This design was run with modified .lib files in place of the original ASAP7 PDK's. Gate delays, capacitances and power were changed (see the excerpt below), so these are not the results of the original ASAP7. The PDK's .lef, .gds and wire RC files are unchanged.

`src/rtl/spi_accel_responder_pkg.sv`:
```
// Shared definitions for the accelerometer SPI responder: register map,
// command-byte layout and FSM encoding.
package spi_accel_responder_pkg;

  localparam logic [5:0] ADDR_WHO_AM_I = 6'h0F;
  localparam logic [5:0] ADDR_TEMP_CFG = 6'h1F;
  localparam logic [5:0] ADDR_CTRL1    = 6'h20;
  localparam logic [5:0] ADDR_CTRL4    = 6'h23;
  localparam logic [5:0] ADDR_OUT_X_L  = 6'h28;

  localparam int CMD_RW_BIT = 7;
  localparam int CMD_MS_BIT = 6;
  localparam int CTRL4_BDU_BIT = 7;

  typedef enum logic [1:0] {
    ST_IDLE = 2'd0,
    ST_CMD  = 2'd1,
    ST_DATA = 2'd2
  } state_e;

endpackage

```
`src/rtl/spi_accel_responder_pin_sync.sv`:
```
// Oversamples the SPI pins into clk_in and derives single-cycle edge events.
// SCK edges are suppressed while the synchronised chip select is high.
module spi_pin_sync #(
  parameter int SYNC_STAGES = 2
) (
  input  logic clk_in,
  input  logic nrst,
  input  logic spi_sck,
  input  logic spi_cs_n,
  input  logic spi_mosi,
  output logic cs_n_s,
  output logic mosi_s,
  output logic sck_rise,
  output logic sck_fall,
  output logic cs_rise,
  output logic cs_fall
);

  logic [SYNC_STAGES-1:0] sck_q, cs_q, mosi_q;
  logic sck_s, sck_d, cs_d;

  // Reset to bus-idle levels so no spurious edge appears on release.
  always_ff @(posedge clk_in or negedge nrst) begin
    if (!nrst) begin
      sck_q  <= '1;
      cs_q   <= '1;
      mosi_q <= '0;
      sck_d  <= 1'b1;
      cs_d   <= 1'b1;
    end else begin
      sck_q  <= {sck_q[SYNC_STAGES-2:0], spi_sck};
      cs_q   <= {cs_q[SYNC_STAGES-2:0], spi_cs_n};
      mosi_q <= {mosi_q[SYNC_STAGES-2:0], spi_mosi};
      sck_d  <= sck_s;
      cs_d   <= cs_n_s;
    end
  end

  assign sck_s    = sck_q[SYNC_STAGES-1];
  assign cs_n_s   = cs_q[SYNC_STAGES-1];
  assign mosi_s   = mosi_q[SYNC_STAGES-1];
  assign sck_rise = ~cs_n_s & sck_s & ~sck_d;
  assign sck_fall = ~cs_n_s & ~sck_s & sck_d;
  assign cs_rise  = cs_n_s & ~cs_d;
  assign cs_fall  = ~cs_n_s & cs_d;

endmodule

```
`src/rtl/spi_accel_responder.sv`:
```
// SPI mode-3 responder modelling a 3-axis accelerometer: command decode,
// control register file, WHO_AM_I and axis output shadow with BDU support.
module spi_accel_responder
  import spi_accel_responder_pkg::*;
#(
  parameter logic [7:0] WHO_AM_I_VAL = 8'h33,
  parameter int         SYNC_STAGES  = 2
) (
  input  logic        clk_in,
  input  logic        nrst,
  input  logic        spi_sck,
  input  logic        spi_cs_n,
  input  logic        spi_mosi,
  output logic        spi_miso,
  output logic        spi_miso_oe,
  input  logic [15:0] sample_x,
  input  logic [15:0] sample_y,
  input  logic [15:0] sample_z,
  input  logic        sample_valid,
  output logic [7:0]  ctrl_reg1,
  output logic [7:0]  temp_cfg,
  output logic [7:0]  ctrl_reg4,
  output logic        frame_done
);

  logic cs_n_s, mosi_s, sck_rise, sck_fall, cs_rise, cs_fall;
  state_e state, state_nxt;
  logic [2:0]  bit_cnt;
  logic [6:0]  shift_in;
  logic [7:0]  byte_in;
  logic [6:0]  shift_out;
  logic [5:0]  addr;
  logic        rd_frame, inc_mode, byte_done;
  logic [7:0]  rd_data;
  logic [15:0] out_x, out_y, out_z, pend_x, pend_y, pend_z;
  logic        pend;

  spi_pin_sync #(.SYNC_STAGES(SYNC_STAGES)) u_sync (
    .clk_in  (clk_in),
    .nrst    (nrst),
    .spi_sck (spi_sck),
    .spi_cs_n(spi_cs_n),
    .spi_mosi(spi_mosi),
    .cs_n_s  (cs_n_s),
    .mosi_s  (mosi_s),
    .sck_rise(sck_rise),
    .sck_fall(sck_fall),
    .cs_rise (cs_rise),
    .cs_fall (cs_fall)
  );

  assign byte_in     = {shift_in, mosi_s};
  assign byte_done   = sck_rise && (bit_cnt == 3'd7);
  assign spi_miso_oe = (state == ST_DATA) && rd_frame;

  always_ff @(posedge clk_in or negedge nrst) begin
    if (!nrst) state <= ST_IDLE;
    else       state <= state_nxt;
  end

  always_comb begin
    state_nxt = state;
    case (state)
      ST_IDLE: if (cs_fall) state_nxt = ST_CMD;
      ST_CMD:  if (byte_done) state_nxt = ST_DATA;
      ST_DATA: state_nxt = ST_DATA;
      default: state_nxt = ST_IDLE;
    endcase
    if (cs_rise) state_nxt = ST_IDLE;
  end

  always_comb begin
    rd_data = 8'h00;
    case (addr)
      ADDR_WHO_AM_I:        rd_data = WHO_AM_I_VAL;
      ADDR_TEMP_CFG:        rd_data = temp_cfg;
      ADDR_CTRL1:           rd_data = ctrl_reg1;
      ADDR_CTRL4:           rd_data = ctrl_reg4;
      ADDR_OUT_X_L:         rd_data = out_x[7:0];
      ADDR_OUT_X_L + 6'd1:  rd_data = out_x[15:8];
      ADDR_OUT_X_L + 6'd2:  rd_data = out_y[7:0];
      ADDR_OUT_X_L + 6'd3:  rd_data = out_y[15:8];
      ADDR_OUT_X_L + 6'd4:  rd_data = out_z[7:0];
      ADDR_OUT_X_L + 6'd5:  rd_data = out_z[15:8];
      default:              rd_data = 8'h00;
    endcase
  end

  // Shift, command latch, register commit and MISO shifter.
  always_ff @(posedge clk_in or negedge nrst) begin
    if (!nrst) begin
      bit_cnt    <= '0;
      shift_in   <= '0;
      shift_out  <= '0;
      addr       <= '0;
      rd_frame   <= 1'b0;
      inc_mode   <= 1'b0;
      spi_miso   <= 1'b0;
      ctrl_reg1  <= 8'h07;
      temp_cfg   <= 8'h00;
      ctrl_reg4  <= 8'h00;
      frame_done <= 1'b0;
    end else begin
      frame_done <= cs_rise;
      if (cs_rise || cs_fall) begin
        bit_cnt <= '0;
      end else if (sck_rise && state != ST_IDLE) begin
        shift_in <= byte_in[6:0];
        bit_cnt  <= bit_cnt + 3'd1;
        if (byte_done && state == ST_CMD) begin
          rd_frame <= byte_in[CMD_RW_BIT];
          inc_mode <= byte_in[CMD_MS_BIT];
          addr     <= byte_in[5:0];
        end else if (byte_done && state == ST_DATA) begin
          if (!rd_frame) begin
            case (addr)
              ADDR_TEMP_CFG: temp_cfg  <= byte_in;
              ADDR_CTRL1:    ctrl_reg1 <= byte_in;
              ADDR_CTRL4:    ctrl_reg4 <= byte_in;
              default:       ;
            endcase
          end
          if (inc_mode) addr <= addr + 6'd1;
        end
      end
      // bit_cnt is 0 on the first falling edge of each data byte: reload.
      if (sck_fall && state == ST_DATA && rd_frame) begin
        if (bit_cnt == 3'd0) begin
          spi_miso  <= rd_data[7];
          shift_out <= rd_data[6:0];
        end else begin
          spi_miso  <= shift_out[6];
          shift_out <= {shift_out[5:0], 1'b0};
        end
      end
    end
  end

  // With BDU set, samples arriving inside a frame wait for cs_n to rise.
  always_ff @(posedge clk_in or negedge nrst) begin
    if (!nrst) begin
      out_x  <= '0;
      out_y  <= '0;
      out_z  <= '0;
      pend_x <= '0;
      pend_y <= '0;
      pend_z <= '0;
      pend   <= 1'b0;
    end else if (sample_valid && (!ctrl_reg4[CTRL4_BDU_BIT] || cs_n_s)) begin
      out_x <= sample_x;
      out_y <= sample_y;
      out_z <= sample_z;
      pend  <= 1'b0;
    end else if (sample_valid) begin
      pend_x <= sample_x;
      pend_y <= sample_y;
      pend_z <= sample_z;
      pend   <= 1'b1;
    end else if (pend && cs_rise) begin
      out_x <= pend_x;
      out_y <= pend_y;
      out_z <= pend_z;
      pend  <= 1'b0;
    end
  end

endmodule

```
`config.mk`:
```
export PLATFORM = asap7
export DESIGN_NAME = spi_accel_responder
export DESIGN_NICKNAME = d
export VERILOG_FILES = /design/src/rtl/spi_accel_responder_pkg.sv /design/src/rtl/spi_accel_responder_pin_sync.sv /design/src/rtl/spi_accel_responder.sv
export SDC_FILE = /design/constraint.sdc
export NUM_CORES = 1
export LEC_CHECK = 0
export BUFFER_PORTS_ARGS = -buffer_cell BUFx2_ASAP7_75t_R
export CORE_MARGIN = 0.5
export CORE_UTILIZATION = 45
export CORNER = TC
export CTS_CLUSTER_DIAMETER = 10
export CTS_CLUSTER_SIZE = 8
export DETAILED_ROUTE_END_ITERATION = 8
export PLACE_DENSITY = 0.74
export SLEW_MARGIN = 20
export SYNTH_ARGS = -nofsm -noshare
export SYNTH_HDL_FRONTEND = slang
export SYNTH_SLANG_ARGS = --single-unit
export TC_NLDM_LIB_FILES = /design/modified/asap7sc7p5t_AO_RVT_TT_nldm_211120.lib /design/modified/asap7sc7p5t_INVBUF_RVT_TT_nldm_220122.lib /design/modified/asap7sc7p5t_OA_RVT_TT_nldm_211120.lib /design/modified/asap7sc7p5t_SIMPLE_RVT_TT_nldm_211120.lib /design/modified/asap7sc7p5t_SEQ_RVT_TT_nldm_220123.lib
export TNS_END_PERCENT = 10
```
`constraint.sdc`:
```
# times in ps, capacitances in fF
create_clock -name clk_in -period 410 [get_ports clk_in]
set_input_delay 20.5 -clock clk_in [delete_from_list [all_inputs] [get_ports clk_in]]
set_output_delay 20.5 -clock clk_in [all_outputs]
set_load 0.5 [all_outputs]
```
`asap7_excerpts/config.mk`:
```
# From asap7/config.mk (excerpt)
# A value set with ?= is a default, which the design's own settings replace.
export DONT_USE_CELLS          = *x1p*_ASAP7* *xp*_ASAP7*
export DONT_USE_CELLS          += SDF* ICG*
export MIN_ROUTING_LAYER       ?= M2
export MIN_CLK_ROUTING_LAYER   ?= M4
export MAX_ROUTING_LAYER       ?= M7
```
`asap7_excerpts/tech.lef`:
```
# From asap7/lef/asap7_tech_1x_201209.lef (excerpt)
LAYER M1
  TYPE ROUTING ;
  DIRECTION VERTICAL ;
  PITCH 0.036 ;
  WIDTH 0.018 ;
END M1
LAYER M2
  TYPE ROUTING ;
  DIRECTION HORIZONTAL ;
  WIDTH 0.018 ;
  PITCH 0.045 0.036 ;
END M2
LAYER M3
  TYPE ROUTING ;
  DIRECTION VERTICAL ;
  PITCH 0.036 ;
  WIDTH 0.018 ;
END M3
LAYER M4
  TYPE ROUTING ;
  DIRECTION HORIZONTAL ;
  PITCH 0.048 ;
  WIDTH 0.024 ;
END M4
LAYER M5
  TYPE ROUTING ;
  DIRECTION VERTICAL ;
  PITCH 0.048 ;
  WIDTH 0.024 ;
END M5
LAYER M6
  TYPE ROUTING ;
  DIRECTION HORIZONTAL ;
  PITCH 0.064 ;
  WIDTH 0.032 ;
END M6
LAYER M7
  TYPE ROUTING ;
  DIRECTION VERTICAL ;
  PITCH 0.064 ;
  WIDTH 0.032 ;
  TYPE ROUTING ;
  DIRECTION VERTICAL ;
END M7
# From asap7/lef/asap7sc7p5t_28_R_1x_220121a.lef (excerpt)
SITE asap7sc7p5t
  CLASS CORE ;
  SIZE 0.054 BY 0.270 ;
END asap7sc7p5t
```
`asap7_excerpts/setRC.tcl`:
```
# From asap7/setRC.tcl (excerpt)
# kohm/um and fF/um, for estimates until the routed wires are extracted.
set_layer_rc -layer M2 -resistance 4.62311E-02 -capacitance 1.84542E-01
set_layer_rc -layer M3 -resistance 3.63251E-02 -capacitance 1.53955E-01
set_layer_rc -layer M4 -resistance 2.03083E-02 -capacitance 1.89434E-01
set_layer_rc -layer M5 -resistance 1.93005E-02 -capacitance 1.71593E-01
set_layer_rc -layer M6 -resistance 1.18619E-02 -capacitance 1.76146E-01
set_layer_rc -layer M7 -resistance 1.25311E-02 -capacitance 1.47030E-01
set_wire_rc -signal -resistance 3.23151E-02 -capacitance 1.73323E-01
set_wire_rc -clock -resistance 5.13971E-02 -capacitance 1.44549E-01
```
`asap7_excerpts/modified/cells.lib`:
```
/* modified .lib: these are not the original PDK's values */
/* Excerpt of the modified library that the flow read. Cells: for some kinds of gate, the type with
   the most instances after synthesis of the first run. Some cells of the worst setup path after
   synthesis of the first run are included. Some of that path's arcs have their delay table, with
   only the index points near the path's slews and loads. Where several tables fit an arc's edges,
   the slowest sets its delay; tables that set no delay on this path are left out. Further tables
   are examples, with their first few index points only. Units and nominal conditions, the same in
   each file, are given once. Everything else is left out. */
/* /design/modified/asap7sc7p5t_AO_RVT_TT_nldm_211120.lib (modified) */
library (asap7sc7p5t_AO_RVT_TT_nldm_211120) {
  delay_model : table_lookup;
  capacitive_load_unit (1,ff);
  leakage_power_unit : "1pW";
  time_unit : "1ps";
  voltage_unit : "1V";
  nom_voltage : 0.7;
  lu_table_template (delay_template_7x7_x1) {
    variable_1 : input_net_transition;
    variable_2 : total_output_net_capacitance;
  }
  power_lut_template (power_template_7x7_x1) {
    variable_1 : input_transition_time;
    variable_2 : total_output_net_capacitance;
  }
  cell (AO32x1_ASAP7_75t_R) {
    area : 0.11664;
    pin (Y) {
      direction : output;
      function : "(A1 * A2 * A3) + (B1 * B2)";
      timing () {
        related_pin : "B1";
        timing_sense : positive_unate;
        timing_type : combinational;
        when : "(A1 * A2 * !A3 * B2)";
        cell_rise (delay_template_7x7_x1) {
          index_1 ("20, 40");
          index_2 ("0.72, 1.44");
          values ( \
            "34.9159, 39.8983", \
            "42.0077, 47.0892" \
          );
        }
      }
    }
    pin (A1) {
      direction : input;
      capacitance : 0.457183;
    }
    pin (A2) {
      direction : input;
      capacitance : 0.379354;
    }
    pin (A3) {
      direction : input;
      capacitance : 0.423448;
    }
    pin (B1) {
      direction : input;
      capacitance : 0.403176;
    }
    pin (B2) {
      direction : input;
      capacitance : 0.365031;
    }
  }
  cell (AOI21x1_ASAP7_75t_R) {
    area : 0.11664;
    leakage_power () {
      value : 167.586;
    }
    pin (Y) {
      direction : output;
      function : "(!A1 * !B) + (!A2 * !B)";
      internal_power () {
        related_pin : "B";
        when : "(!A1 * !A2)";
        rise_power (power_template_7x7_x1) {
          index_1 ("5, 10");
          index_2 ("0.36, 0.72");
          values ( \
            "0.223218, 0.226692", \
            "0.218163, 0.222482" \
          );
        }
      }
    }
    pin (A1) {
      direction : input;
      capacitance : 1.01239;
    }
    pin (A2) {
      direction : input;
      capacitance : 0.876593;
    }
    pin (B) {
      direction : input;
      capacitance : 1.03228;
    }
  }
}
/* /design/modified/asap7sc7p5t_INVBUF_RVT_TT_nldm_220122.lib (modified) */
library (asap7sc7p5t_INVBUF_RVT_TT_nldm_211120) {
  lu_table_template (delay_template_7x7_x1) {
    variable_1 : input_net_transition;
    variable_2 : total_output_net_capacitance;
  }
  cell (BUFx2_ASAP7_75t_R) {
    area : 0.0729;
    leakage_power () {
      value : 137.79;
    }
    pin (Y) {
      direction : output;
      function : "A";
    }
    pin (A) {
      direction : input;
      capacitance : 0.566336;
    }
  }
  cell (BUFx6f_ASAP7_75t_R) {
    area : 0.1458;
    pin (Y) {
      direction : output;
      function : "A";
      timing () {
        related_pin : "A";
        timing_sense : positive_unate;
        timing_type : combinational;
        cell_fall (delay_template_7x7_x1) {
          index_1 ("5, 10, 20, 40");
          index_2 ("5.76, 11.52");
          values ( \
            "29.6911, 35.8571", \
            "32.6954, 38.8739", \
            "38.5054, 44.6846", \
            "48.5478, 54.9416" \
          );
        }
      }
    }
    pin (A) {
      direction : input;
      capacitance : 1.27504;
    }
  }
  cell (INVx1_ASAP7_75t_R) {
    area : 0.04374;
    leakage_power () {
      value : 93.109;
    }
    pin (Y) {
      direction : output;
      function : "!A";
      timing () {
        related_pin : "A";
        timing_sense : negative_unate;
        timing_type : combinational;
        cell_rise (delay_template_7x7_x1) {
          index_1 ("5, 10, 20");
          index_2 ("0.72, 1.44, 2.88");
          values ( \
            "7.18344, 10.2349, 16.1985", \
            "9.04733, 12.0805, 18.0054", \
            "12.0569, 15.8793, 22.0112" \
          );
        }
      }
    }
    pin (A) {
      direction : input;
      capacitance : 0.483544;
    }
  }
}
/* /design/modified/asap7sc7p5t_OA_RVT_TT_nldm_211120.lib (modified) */
library (asap7sc7p5t_OA_RVT_TT_nldm_211120) {
  lu_table_template (delay_template_7x7_x1) {
    variable_1 : input_net_transition;
    variable_2 : total_output_net_capacitance;
  }
  power_lut_template (power_template_7x7_x1) {
    variable_1 : input_transition_time;
    variable_2 : total_output_net_capacitance;
  }
  cell (OA211x2_ASAP7_75t_R) {
    area : 0.11664;
    leakage_power () {
      value : 172.706;
    }
    pin (Y) {
      direction : output;
      function : "(A1 * B * C) + (A2 * B * C)";
      timing () {
        related_pin : "A1";
        timing_sense : positive_unate;
        timing_type : combinational;
        cell_rise (delay_template_7x7_x1) {
          index_1 ("5, 10");
          index_2 ("1.44, 2.88");
          values ( \
            "26.8307, 31.1006", \
            "28.2677, 32.5431" \
          );
        }
      }
      internal_power () {
        related_pin : "C";
        when : "(!A1 * A2 * B)";
        rise_power (power_template_7x7_x1) {
          index_1 ("5, 10");
          index_2 ("1.44, 2.88");
          values ( \
            "0.151434, 0.156409", \
            "0.149848, 0.154934" \
          );
        }
      }
    }
    pin (A1) {
      direction : input;
      capacitance : 0.375831;
    }
    pin (A2) {
      direction : input;
      capacitance : 0.398019;
    }
    pin (B) {
      direction : input;
      capacitance : 0.303235;
    }
    pin (C) {
      direction : input;
      capacitance : 0.31143;
    }
  }
}
/* /design/modified/asap7sc7p5t_SIMPLE_RVT_TT_nldm_211120.lib (modified) */
library (asap7sc7p5t_SIMPLE_RVT_TT_nldm_211120) {
  lu_table_template (delay_template_7x7_x1) {
    variable_1 : input_net_transition;
    variable_2 : total_output_net_capacitance;
  }
  cell (AND2x2_ASAP7_75t_R) {
    area : 0.08748;
    leakage_power () {
      value : 265.121;
    }
    pin (Y) {
      direction : output;
      function : "(A * B)";
      timing () {
        related_pin : "A";
        timing_sense : positive_unate;
        timing_type : combinational;
        cell_rise (delay_template_7x7_x1) {
          index_1 ("5, 10");
          index_2 ("1.44, 2.88");
          values ( \
            "22.9573, 27.1906", \
            "24.3883, 28.6088" \
          );
        }
      }
    }
    pin (A) {
      direction : input;
      capacitance : 0.488159;
    }
    pin (B) {
      direction : input;
      capacitance : 0.531585;
    }
  }
  cell (NAND2x1_ASAP7_75t_R) {
    area : 0.08748;
    leakage_power () {
      value : 130.467;
    }
    pin (Y) {
      direction : output;
      function : "(!A) + (!B)";
    }
    pin (A) {
      direction : input;
      capacitance : 0.970379;
    }
    pin (B) {
      direction : input;
      capacitance : 0.970524;
    }
  }
  cell (NAND2x2_ASAP7_75t_R) {
    area : 0.1458;
    pin (Y) {
      direction : output;
      function : "(!A) + (!B)";
      timing () {
        related_pin : "A";
        timing_sense : negative_unate;
        timing_type : combinational;
        cell_rise (delay_template_7x7_x1) {
          index_1 ("10, 20");
          index_2 ("2.88, 5.76");
          values ( \
            "16.1959, 22.5612", \
            "20.1852, 26.4988" \
          );
        }
      }
    }
    pin (A) {
      direction : input;
      capacitance : 1.88361;
    }
    pin (B) {
      direction : input;
      capacitance : 1.99873;
    }
  }
  cell (NOR2x1_ASAP7_75t_R) {
    area : 0.08748;
    leakage_power () {
      value : 132.942;
    }
    pin (Y) {
      direction : output;
      function : "(!A * !B)";
      timing () {
        related_pin : "A";
        timing_sense : negative_unate;
        timing_type : combinational;
        cell_rise (delay_template_7x7_x1) {
          index_1 ("5, 10, 20");
          index_2 ("0.72, 1.44");
          values ( \
            "11.965, 15.582", \
            "13.9035, 17.549", \
            "16.9811, 21.0377" \
          );
        }
      }
    }
    pin (A) {
      direction : input;
      capacitance : 0.831129;
    }
    pin (B) {
      direction : input;
      capacitance : 0.844259;
    }
  }
  cell (OR3x1_ASAP7_75t_R) {
    area : 0.08748;
    leakage_power () {
      value : 121.507;
    }
    pin (Y) {
      direction : output;
      function : "(A) + (B) + (C)";
      timing () {
        related_pin : "A";
        timing_sense : positive_unate;
        timing_type : combinational;
        cell_fall (delay_template_7x7_x1) {
          index_1 ("10, 20, 40, 80");
          index_2 ("0.72, 1.44");
          values ( \
            "25.4463, 28.8622", \
            "28.1731, 31.5808", \
            "33.3717, 36.8564", \
            "41.1315, 44.699" \
          );
        }
      }
    }
    pin (A) {
      direction : input;
      capacitance : 0.561934;
    }
    pin (B) {
      direction : input;
      capacitance : 0.525409;
    }
    pin (C) {
      direction : input;
      capacitance : 0.525681;
    }
  }
  cell (TIEHIx1_ASAP7_75t_R) {
    area : 0.04374;
    leakage_power () {
      value : 0.982053;
    }
    pin (H) {
      direction : output;
      function : "1";
    }
  }
}
/* /design/modified/asap7sc7p5t_SEQ_RVT_TT_nldm_220123.lib (modified) */
library (asap7sc7p5t_SEQ_RVT_TT_nldm_220123) {
  lu_table_template (delay_template_7x7) {
    variable_1 : input_net_transition;
    variable_2 : total_output_net_capacitance;
  }
  power_lut_template (passive_power_template_7x1) {
    variable_1 : input_transition_time;
  }
  cell (DFFASRHQNx1_ASAP7_75t_R) {
    area : 0.37908;
    leakage_power () {
      value : 502.086;
    }
    pin (QN) {
      direction : output;
      function : "IQN";
      timing () {
        related_pin : "CLK";
        timing_sense : non_unate;
        timing_type : rising_edge;
        cell_fall (delay_template_7x7) {
          index_1 ("5, 10, 20");
          index_2 ("0.72, 1.44, 2.88");
          values ( \
            "61.7332, 68.5969, 79.315", \
            "63.7528, 70.6323, 81.3556", \
            "67.7145, 74.5959, 85.3213" \
          );
        }
      }
    }
    pin (CLK) {
      direction : input;
      capacitance : 0.41198;
      internal_power () {
        when : "(!D * !RESETN * !SETN * !QN)";
        rise_power (passive_power_template_7x1) {
          index_1 ("5, 10");
          values ( \
            "0.261674, 0.258826" \
          );
        }
      }
    }
    pin (D) {
      direction : input;
      capacitance : 0.499894;
    }
    pin (RESETN) {
      direction : input;
      capacitance : 0.658413;
    }
    pin (SETN) {
      direction : input;
      capacitance : 0.960711;
    }
    ff (IQN,IQNN) {
      clear : "!SETN";
      clocked_on : "CLK";
      next_state : "!D";
      preset : "!RESETN";
    }
  }
}
```
The following results are with the modified .lib, not the original.
* The excerpt's cells in the synthesized netlist of the first run
** Instances and area
- DFFASRHQNx1 :: count 158, total area 59.895 µm²
- AOI21x1 :: count 74, total area 8.631 µm²
- NAND2x1 :: count 68, total area 5.949 µm²
- OA211x2 :: count 56, total area 6.532 µm²
- NOR2x1 :: count 55, total area 4.811 µm²
- INVx1 :: count 45, total area 1.968 µm²
- BUFx2 :: count 37, total area 2.697 µm²
- AND2x2 :: count 28, total area 2.449 µm²
- OR3x1 :: count 23, total area 2.012 µm²
- BUFx6f :: count 2, total area 0.292 µm²
- AO32x1 :: count 2, total area 0.233 µm²
- NAND2x2 :: count 1, total area 0.146 µm²
- TIEHIx1 :: count 1, total area 0.044 µm²
- types not in the excerpt (21) :: count 195, total area 20.631 µm²
- all cells :: count 745, total area 116.290 µm²

* Slew, load and delay along the worst setup path after synthesis of the first run
OpenSTA, ideal clock, no wires.
** Launch
- Kind :: register to register
- Launch clock arrival :: 0.0 ps
** Arc by arc
- DFFASRHQNx1 :: pins CLK -> QN, transitions rise -> fall, input transition 0.0 ps, load 1.28 fF, cell delay 65.0 ps
- BUFx6f :: pins A -> Y, transitions fall -> fall, input transition 31.0 ps, load 5.88 fF, cell delay 44.2 ps
- OR2x2 :: pins A -> Y, transitions fall -> fall, input transition 19.7 ps, load 0.98 fF, cell delay 24.8 ps
- OR5x1 :: pins E -> Y, transitions fall -> fall, input transition 10.7 ps, load 4.13 fF, cell delay 60.4 ps
- OR3x1 :: pins A -> Y, transitions fall -> fall, input transition 37.9 ps, load 1.28 fF, cell delay 35.5 ps
- BUFx6f :: pins A -> Y, transitions fall -> fall, input transition 15.5 ps, load 5.77 fF, cell delay 35.9 ps
- NAND2x2 :: pins A -> Y, transitions fall -> rise, input transition 18.6 ps, load 3.79 fF, cell delay 21.6 ps
- AO32x1 :: pins B1 -> Y, transitions rise -> rise, input transition 26.8 ps, load 0.67 fF, cell delay 37.0 ps
- BUFx3 :: pins A -> Y, transitions rise -> rise, input transition 17.5 ps, load 0.50 fF, cell delay 29.5 ps
** At the end point
- Arrival :: 353.9 ps
- Data required time :: 387.0 ps
- Path slack :: 33.1 ps

The following results are with the modified .lib, not the original.
==> results of run 1 <==
stage by stage:
| step | power [W] | hold slack (ps) |
|---|---|---|
| 4_1_cts | 0.000928 | 1.52 |
| 6_report | 0.000928 | 5.53 |
| 3_3_place_gp | 0.000538 | 34.2 |
| 2_1_floorplan | 0.000502 | -11.0 |
| 5_1_grt | 0.000952 | 3.09 |
| 3_5_place_dp | 0.000538 | 34.3 |
power by group through the flow:
| stage | registers [W] | logic (W) | clock network, W |
|---|---|---|---|
| global route | 0.000414 | 0.000148 | 0.000390 |
| detailed placement | 0.000424 | 0.000114 | 0 |
| floorplan | 0.000405 | 0.0000974 | 0 |
| global placement | 0.000423 | 0.000114 | 0 |
| finish | 0.000413 | 0.000140 | 0.000375 |
| CTS | 0.000412 | 0.000139 | 0.000377 |
flip-flops by register name, indices dropped and copies added (netlist names), 8 cells and up:
signal / count
out_y: 16
ctrl_reg4: 8
temp_cfg: 8
pend_z: 16
out_z: 16
out_x: 16
pend_y: 16
pend_x: 16
ctrl_reg1: 8
placed cells by master, fill, tap and decap left out, types with 19 or more instances in the layout:
| cell | netlist | final |
|---|---|---|
| AND2x2 | 28 | 28 |
| AO21x1 | 60 | 60 |
| AOI21x1 | 74 | 74 |
| BUFx2 | 37 | 295 |
| DFFASRHQNx1 | 158 | 158 |
| INVx1 | 45 | 46 |
| NAND2x1 | 68 | 68 |
| NOR2x1 | 55 | 55 |
| OA211x2 | 56 | 56 |
| OA22x2 | 19 | 19 |
| OR3x1 | 23 | 23 |
| TIEHIx1 | 1 | 158 |
worst paths after layout:
kind	endpoint	slack (ps)	cells past startpoint
hold reg to reg	u_sync.mosi_q[1]$_DFF_PN0_	47	1
setup reg to reg	pend_y[13]$_DFFE_PN0P_	22	6
setup / recovery	pend_y[13]$_DFFE_PN0P_	22	6
min in group asynchronous	pend_y[15]$_DFFE_PN0P_	17	6
hold / removal	pend$_DFFE_PN0P_	6	6
max in group asynchronous	ctrl_reg1[0]$_DFFE_PN1P_	217	7
final cells by class:
| class | count | share of cell area [%] |
|---|---|---|
| flip-flops and latches | 158 | 39.5 |
| tie cells | 158 | 4.56 |
| multi-input cells | 490 | 33.2 |
| inverters | 46 | 1.35 |
| repair buffers | 315 | 15.7 |
| clock buffers | 24 | 3.05 |
| clock inverters | 7 | 0.404 |
| well taps | 118 | 2.27 |
per-layer routing:
layer	track usage [%]	share of wire [%]	vias to the layer above
M4	2.14	9.1	65
M6	0	0	2
M2	27.5	37	5077
M1	-	-	3343
M5	2.19	1.7	2
M3	22.9	52	578
M7	0.179	0.15	-
logic make-up (layout without fill, tap and decap cells):
family	Yosys count	after routing	share of synthesized area [%]
buffers and inverters	96	392	5.18
other	1	158	0.0376
DFF	158	158	51.5
AOI/OAI and AO/OA	249	249	24.4
and+or+nand+nor	241	241	18.9
critical path, stage by stage, from the launching register on:
cell,delay [ps]
DFFASRHQNx1,91
INVx1,24
AND3x1,61
BUFx6f,86
NOR2x1,33
AO21x1,37
BUFx2,35
==> impl_metrics.py, run 1 <==
metrics = {
    "status": {
        "outcome": "complete, no violations",
    },
    "synthesis": {
        "synth.most_common_cell": "DFFASRHQNx1",
        "synth_common_cells": "158 x DFFASRHQNx1, 74 x AOI21x1, 68 x NAND2x1, 60 x AO21x1, 56 x OA211x2",
        "syn_area_um2": 116,
        "async_flop_share_pct": 100,
        "synth_top_area_share_pct": 51.5,
        "syn_inst": 745,
        "synth_seq_cells": 158,
        "syn_area_per_cell_um2": 0.156,
        "synth.distinct_cells": 34,
        "synth-seq-area-share_pct": 51.5,
        "synth_top_cells_by_area": "DFFASRHQNx1 52%, AOI21x1 7.4%, OA211x2 5.6%",
        "yosysWarningCount": 1,
        "synth_top_flop_cell": "DFFASRHQNx1",
        "synth.largest_area_cell": "DFFASRHQNx1",
    },
    "finish": {
        "n_antenna_cell": 0,
        "final_cells": 1316,
        "syn2layout_area_growth_pct": 30.4,
        "num-nets-final": 1240,
        "multiInputGateArea_um2": 50.3,
        "post-route-util_pct": 59.6,
        "fillers": 1245,
        "final_layout_size_suffix_gt1_share_pct": 40.6,
        "fin_area_um2": 152,
        "regArea_um2": 59.9,
    },
    "cts": {
        "cts_hold_buf": 217,
        "clk_pin_slew_ps": 27,
        "cts_buffers": 17,
        "cts_sinks": 158,
        "insertion_delay_ps": 152,
        "h-tree-depth": 4,
        "cts_setup_buffers": 0,
        "clock_path_buffers": 2,
        "clockRootBuffer": "BUFx4",
        "cts_tree": "done",
    },
    "placement": {
        "place.gp.congestion": 0.578,
        "place_area_um2": 131,
        "post-place-ws_ps": 57.8,
        "hpwl_um": 1720,
        "portBuffers": 80,
        "placed_cells": 1068,
    },
    "routing": {
        "first_pass_iters": 4,
        "postRouteAntennaNets": 0,
        "wl_m2_um": 956,
        "avgRoutedWirePerCell_um": 1.97,
        "drt_iter0_drc": 217,
        "drc": 0,
        "vias": 9067,
        "drt_wl_total_um": 2590,
        "m4WireLength_um": 236,
        "route.m3.wl_um": 1350,
        "drt-vias-per-instance": 6.89,
    },
    "floorplanning": {
        "start_util_pct": 45.7,
        "pin_count": 81,
        "fp.dieH_um": 17.1,
        "die-area_um2": 292,
        "core-area_um2": 255,
        "row_count": 59,
        "dieWidth_um": 17.1,
    },
    "setup_path": {
        "crit_type": "flip-flop to flip-flop",
        "rr_startpoint": "ctrl_reg4[7]$_DFFE_PN0P_",
        "start_kind": "flip-flop",
        "startpoint": "ctrl_reg4[7]$_DFFE_PN0P_",
        "end_kind": "flip-flop",
        "crit_required_ps": 553,
        "worstPathArrival_ps": 531,
        "crit_path_max_fanout": 47,
    },
    "sta": {
        "grt_setup_unrepaired": "no",
        "slew_viol_final": 0,
        "tightestPinTransition_ps": 176,
        "hold_viol_final": 0,
        "layout_min_cycle_time_ps": 388,
        "fmax_mhz": 2580,
        "setup_viol": 0,
        "fin_tns_setup_ps": 0,
        "min_period_over_period_pct": 94.6,
        "max-slew-margin-rel_pct": 45.1,
        "skew_ps": 8.87,
        "setup_ws_ps": 22.0,
    },
    "power_and_ir_drop": {
        "power-per-cell-area_mw_per_mm2": 6120,
        "p_switching_w": 0.000281,
        "comb_power_share_pct": 15.1,
        "switching_share_pct": 30.3,
        "p_int_w": 0.000646,
        "vdd_drop_max_mv": 3.69,
        "p_leak_nw": 162,
        "seqPwrFrac_pct": 44.5,
        "power_frac_clock_pct": 40.4,
    },
    "global_route": {
        "grt_pass1_vias": 8193,
        "grt_use_total_pct": 11.2,
        "grt_max_degree": 66,
        "overflow": 0,
        "grt_pass1_wl_um": 4130,
    },
    "run": {
        "maxCapViolCount": 0,
    },
    "hold_path": {
        "min-delay-path-class": "primary input to flip-flop",
        "holdCritStartpoint": "sample_valid",
    },
}
Note: power is estimated with default switching activity, not from simulation.
==> run 2: changes to the inputs <==
- BUFFER_PORTS_ARGS: -buffer_cell BUFx2_ASAP7_75t_R -> -buffer_cell BUFx3_ASAP7_75t_R
The following results are with the modified .lib, not the original.
==> impl_metrics.py, run 2 (synthesized netlist as in run 1, its figures left out) <==
metrics = {
    "routing": {
        "drt_iter0_drc": 159,
        "drc": 0,
        "drt_wl_total_um": 2610,
        "postRouteAntennaNets": 0,
        "avgRoutedWirePerCell_um": 1.98,
        "drt-vias-per-instance": 6.91,
        "vias": 9104,
        "first_pass_iters": 4,
    },
    "global_route": {
        "grt_max_degree": 98,
        "grt_pass1_wl_um": 4070,
        "grt_pass1_vias": 8056,
        "overflow": 0,
        "grt_use_total_pct": 11.1,
    },
    "sta": {
        "tightestPinTransition_ps": 304,
        "fmax_mhz": 2250,
        "setup_viol": 24,
        "setup_ws_ps": -34.1,
        "slew_viol_final": 0,
        "skew_ps": 9.50,
        "layout_min_cycle_time_ps": 444,
        "min_period_over_period_pct": 108,
        "max-slew-margin-rel_pct": 4.93,
        "hold_viol_final": 0,
    },
    "finish": {
        "final_cells": 1318,
        "fillers": 1201,
        "fin_area_um2": 155,
        "n_antenna_cell": 0,
        "final_common_cell": "BUFx2",
        "num-nets-final": 1241,
        "post-route-util_pct": 61.0,
        "final_layout_size_suffix_gt1_share_pct": 41.2,
        "final_cell_mix": "218 x BUFx2, 158 x DFFASRHQNx1, 158 x TIEHIx1",
        "syn2layout_area_growth_pct": 33.5,
    },
    "cts": {
        "cts_setup_buffers": 0,
        "cts_tree": "done",
        "clk_pin_slew_ps": 29,
        "clockRootBuffer": "BUFx4",
        "clock_path_buffers": 2,
        "insertion_delay_ps": 152,
        "cts_buffers": 17,
        "h-tree-depth": 4,
        "cts_sinks": 158,
    },
    "floorplanning": {
        "die-area_um2": 292,
        "fp.dieH_um": 17.1,
        "start_util_pct": 45.7,
        "dieWidth_um": 17.1,
        "core-area_um2": 255,
        "row_count": 59,
        "pin_count": 81,
    },
    "setup_path": {
        "crit_required_ps": 553,
        "end_kind": "flip-flop",
        "crit_path_max_fanout": 97,
        "cp_cell_sequence": "INVx1 -> AND3x1 -> BUFx24 -> NOR2x1 -> AO21x1 -> BUFx2",
        "worstPathArrival_ps": 588,
        "crit_type": "flip-flop to flip-flop",
        "cpPeakStageDelay_ps": 92,
        "start_kind": "flip-flop",
        "crit_slowest_cell": "DFFASRHQNx1",
    },
    "placement": {
        "portBuffers": 80,
        "placed_cells": 1067,
        "post-place-ws_ps": 42.7,
        "hpwl_um": 1710,
        "place.gp.congestion": 0.569,
        "place_area_um2": 133,
    },
    "hold_path": {
        "min-delay-path-class": "primary input to flip-flop",
    },
    "status": {
        "violations": "setup timing",
        "outcome": "finished with violations",
    },
    "power_and_ir_drop": {
        "power-per-cell-area_mw_per_mm2": 6330,
        "vdd_drop_max_mv": 2.69,
        "p_leak_nw": 169,
    },
    "run": {
        "maxCapViolCount": 0,
    },
}
run 2: changes by cell type in the layout (fill, tap and decap cells not counted):
| cell | delta |
|---|---|
| INVx5 | -1 |
| NOR2x1 | -6 |
| BUFx6f | -6 |
| BUFx2 | -77 |
| BUFx24 | +3 |
| CKINVDCx5p33 | +1 |
| NOR2x2 | +6 |
| BUFx3 | +77 |
| BUFx16f | +4 |
| BUFx8 | +1 |
run 2: worst max-delay path, delay by kind of cell, from the launching register on:
kind | cells | cell delay (ps)
buf+inv | 3 | 120
flops | 1 | 92
simple gates | 2 | 89
compound gates | 1 | 39
run 2: layout make-up:
cell class,count,area (um^2),share of cell area (%)
timing repair buffer,316,26.0,16.7
tie,158,6.91,4.45
inverter,46,2.04,1.31
clock buffer,25,5.50,3.54
clock inverter,7,0.831,0.535
sequential,158,59.9,38.6
tap,118,3.44,2.22
multi-input combinational,490,50.7,32.6
run 2: timing repair:
action                                 in CTS  in global routing
setup endpoints to repair                   0                 22
hold buffers                              219                  0
endpoints found under the hold margin     178                  0
run 2: per-stage QoR:
step | total power [W] | TNS [ps] | hold WS [ps]
5_1_grt | 0.00101 | -310 | 2.77
2_1_floorplan | 0.000502 | 0 | -11.0
4_1_cts | 0.000983 | 0 | 6.43
3_3_place_gp | 0.000541 | 0 | 32.0
3_5_place_dp | 0.000542 | 0 | 32.0
6_report | 0.000983 | -575 | 8.72
run 2: power by group:
group	internal [W]	switching (W)	total (W)
logic	0.0000655	0.0000776	0.000143
registers	0.000376	0.0000378	0.000414
clock network	0.000249	0.000177	0.000425
total	0.000690	0.000292	0.000983
run 2: routing by layer:
layer | track usage [%] | vias up | wire length (um)
M4 | 2.25 | 66 | 256
M7 | 0 | - | 0
M2 | 26.9 | 5083 | 947
M3 | 23.3 | 609 | 1370
M1 | - | 3346 | -
M5 | 2.02 | 0 | 42
M6 | 0 | 0 | 0
run 2: final timing paths:
path                       depth (start not counted)  slack, ps                       start                         end
hold reg to reg                                    1         44  u_sync.mosi_q[0]$_DFF_PN0_  u_sync.mosi_q[1]$_DFF_PN0_
min in group asynchronous                          6         21                        nrst        out_y[5]$_DFFE_PN0P_
max in group asynchronous                          6        251                        nrst    ctrl_reg1[0]$_DFFE_PN1P_
setup reg to reg                                   6        -34    ctrl_reg4[7]$_DFFE_PN0P_       pend_x[0]$_DFFE_PN0P_
hold / removal                                     7          9                 sample_y[0]        out_y[0]$_DFFE_PN0P_
setup / recovery                                   6        -34    ctrl_reg4[7]$_DFFE_PN0P_       pend_x[0]$_DFFE_PN0P_
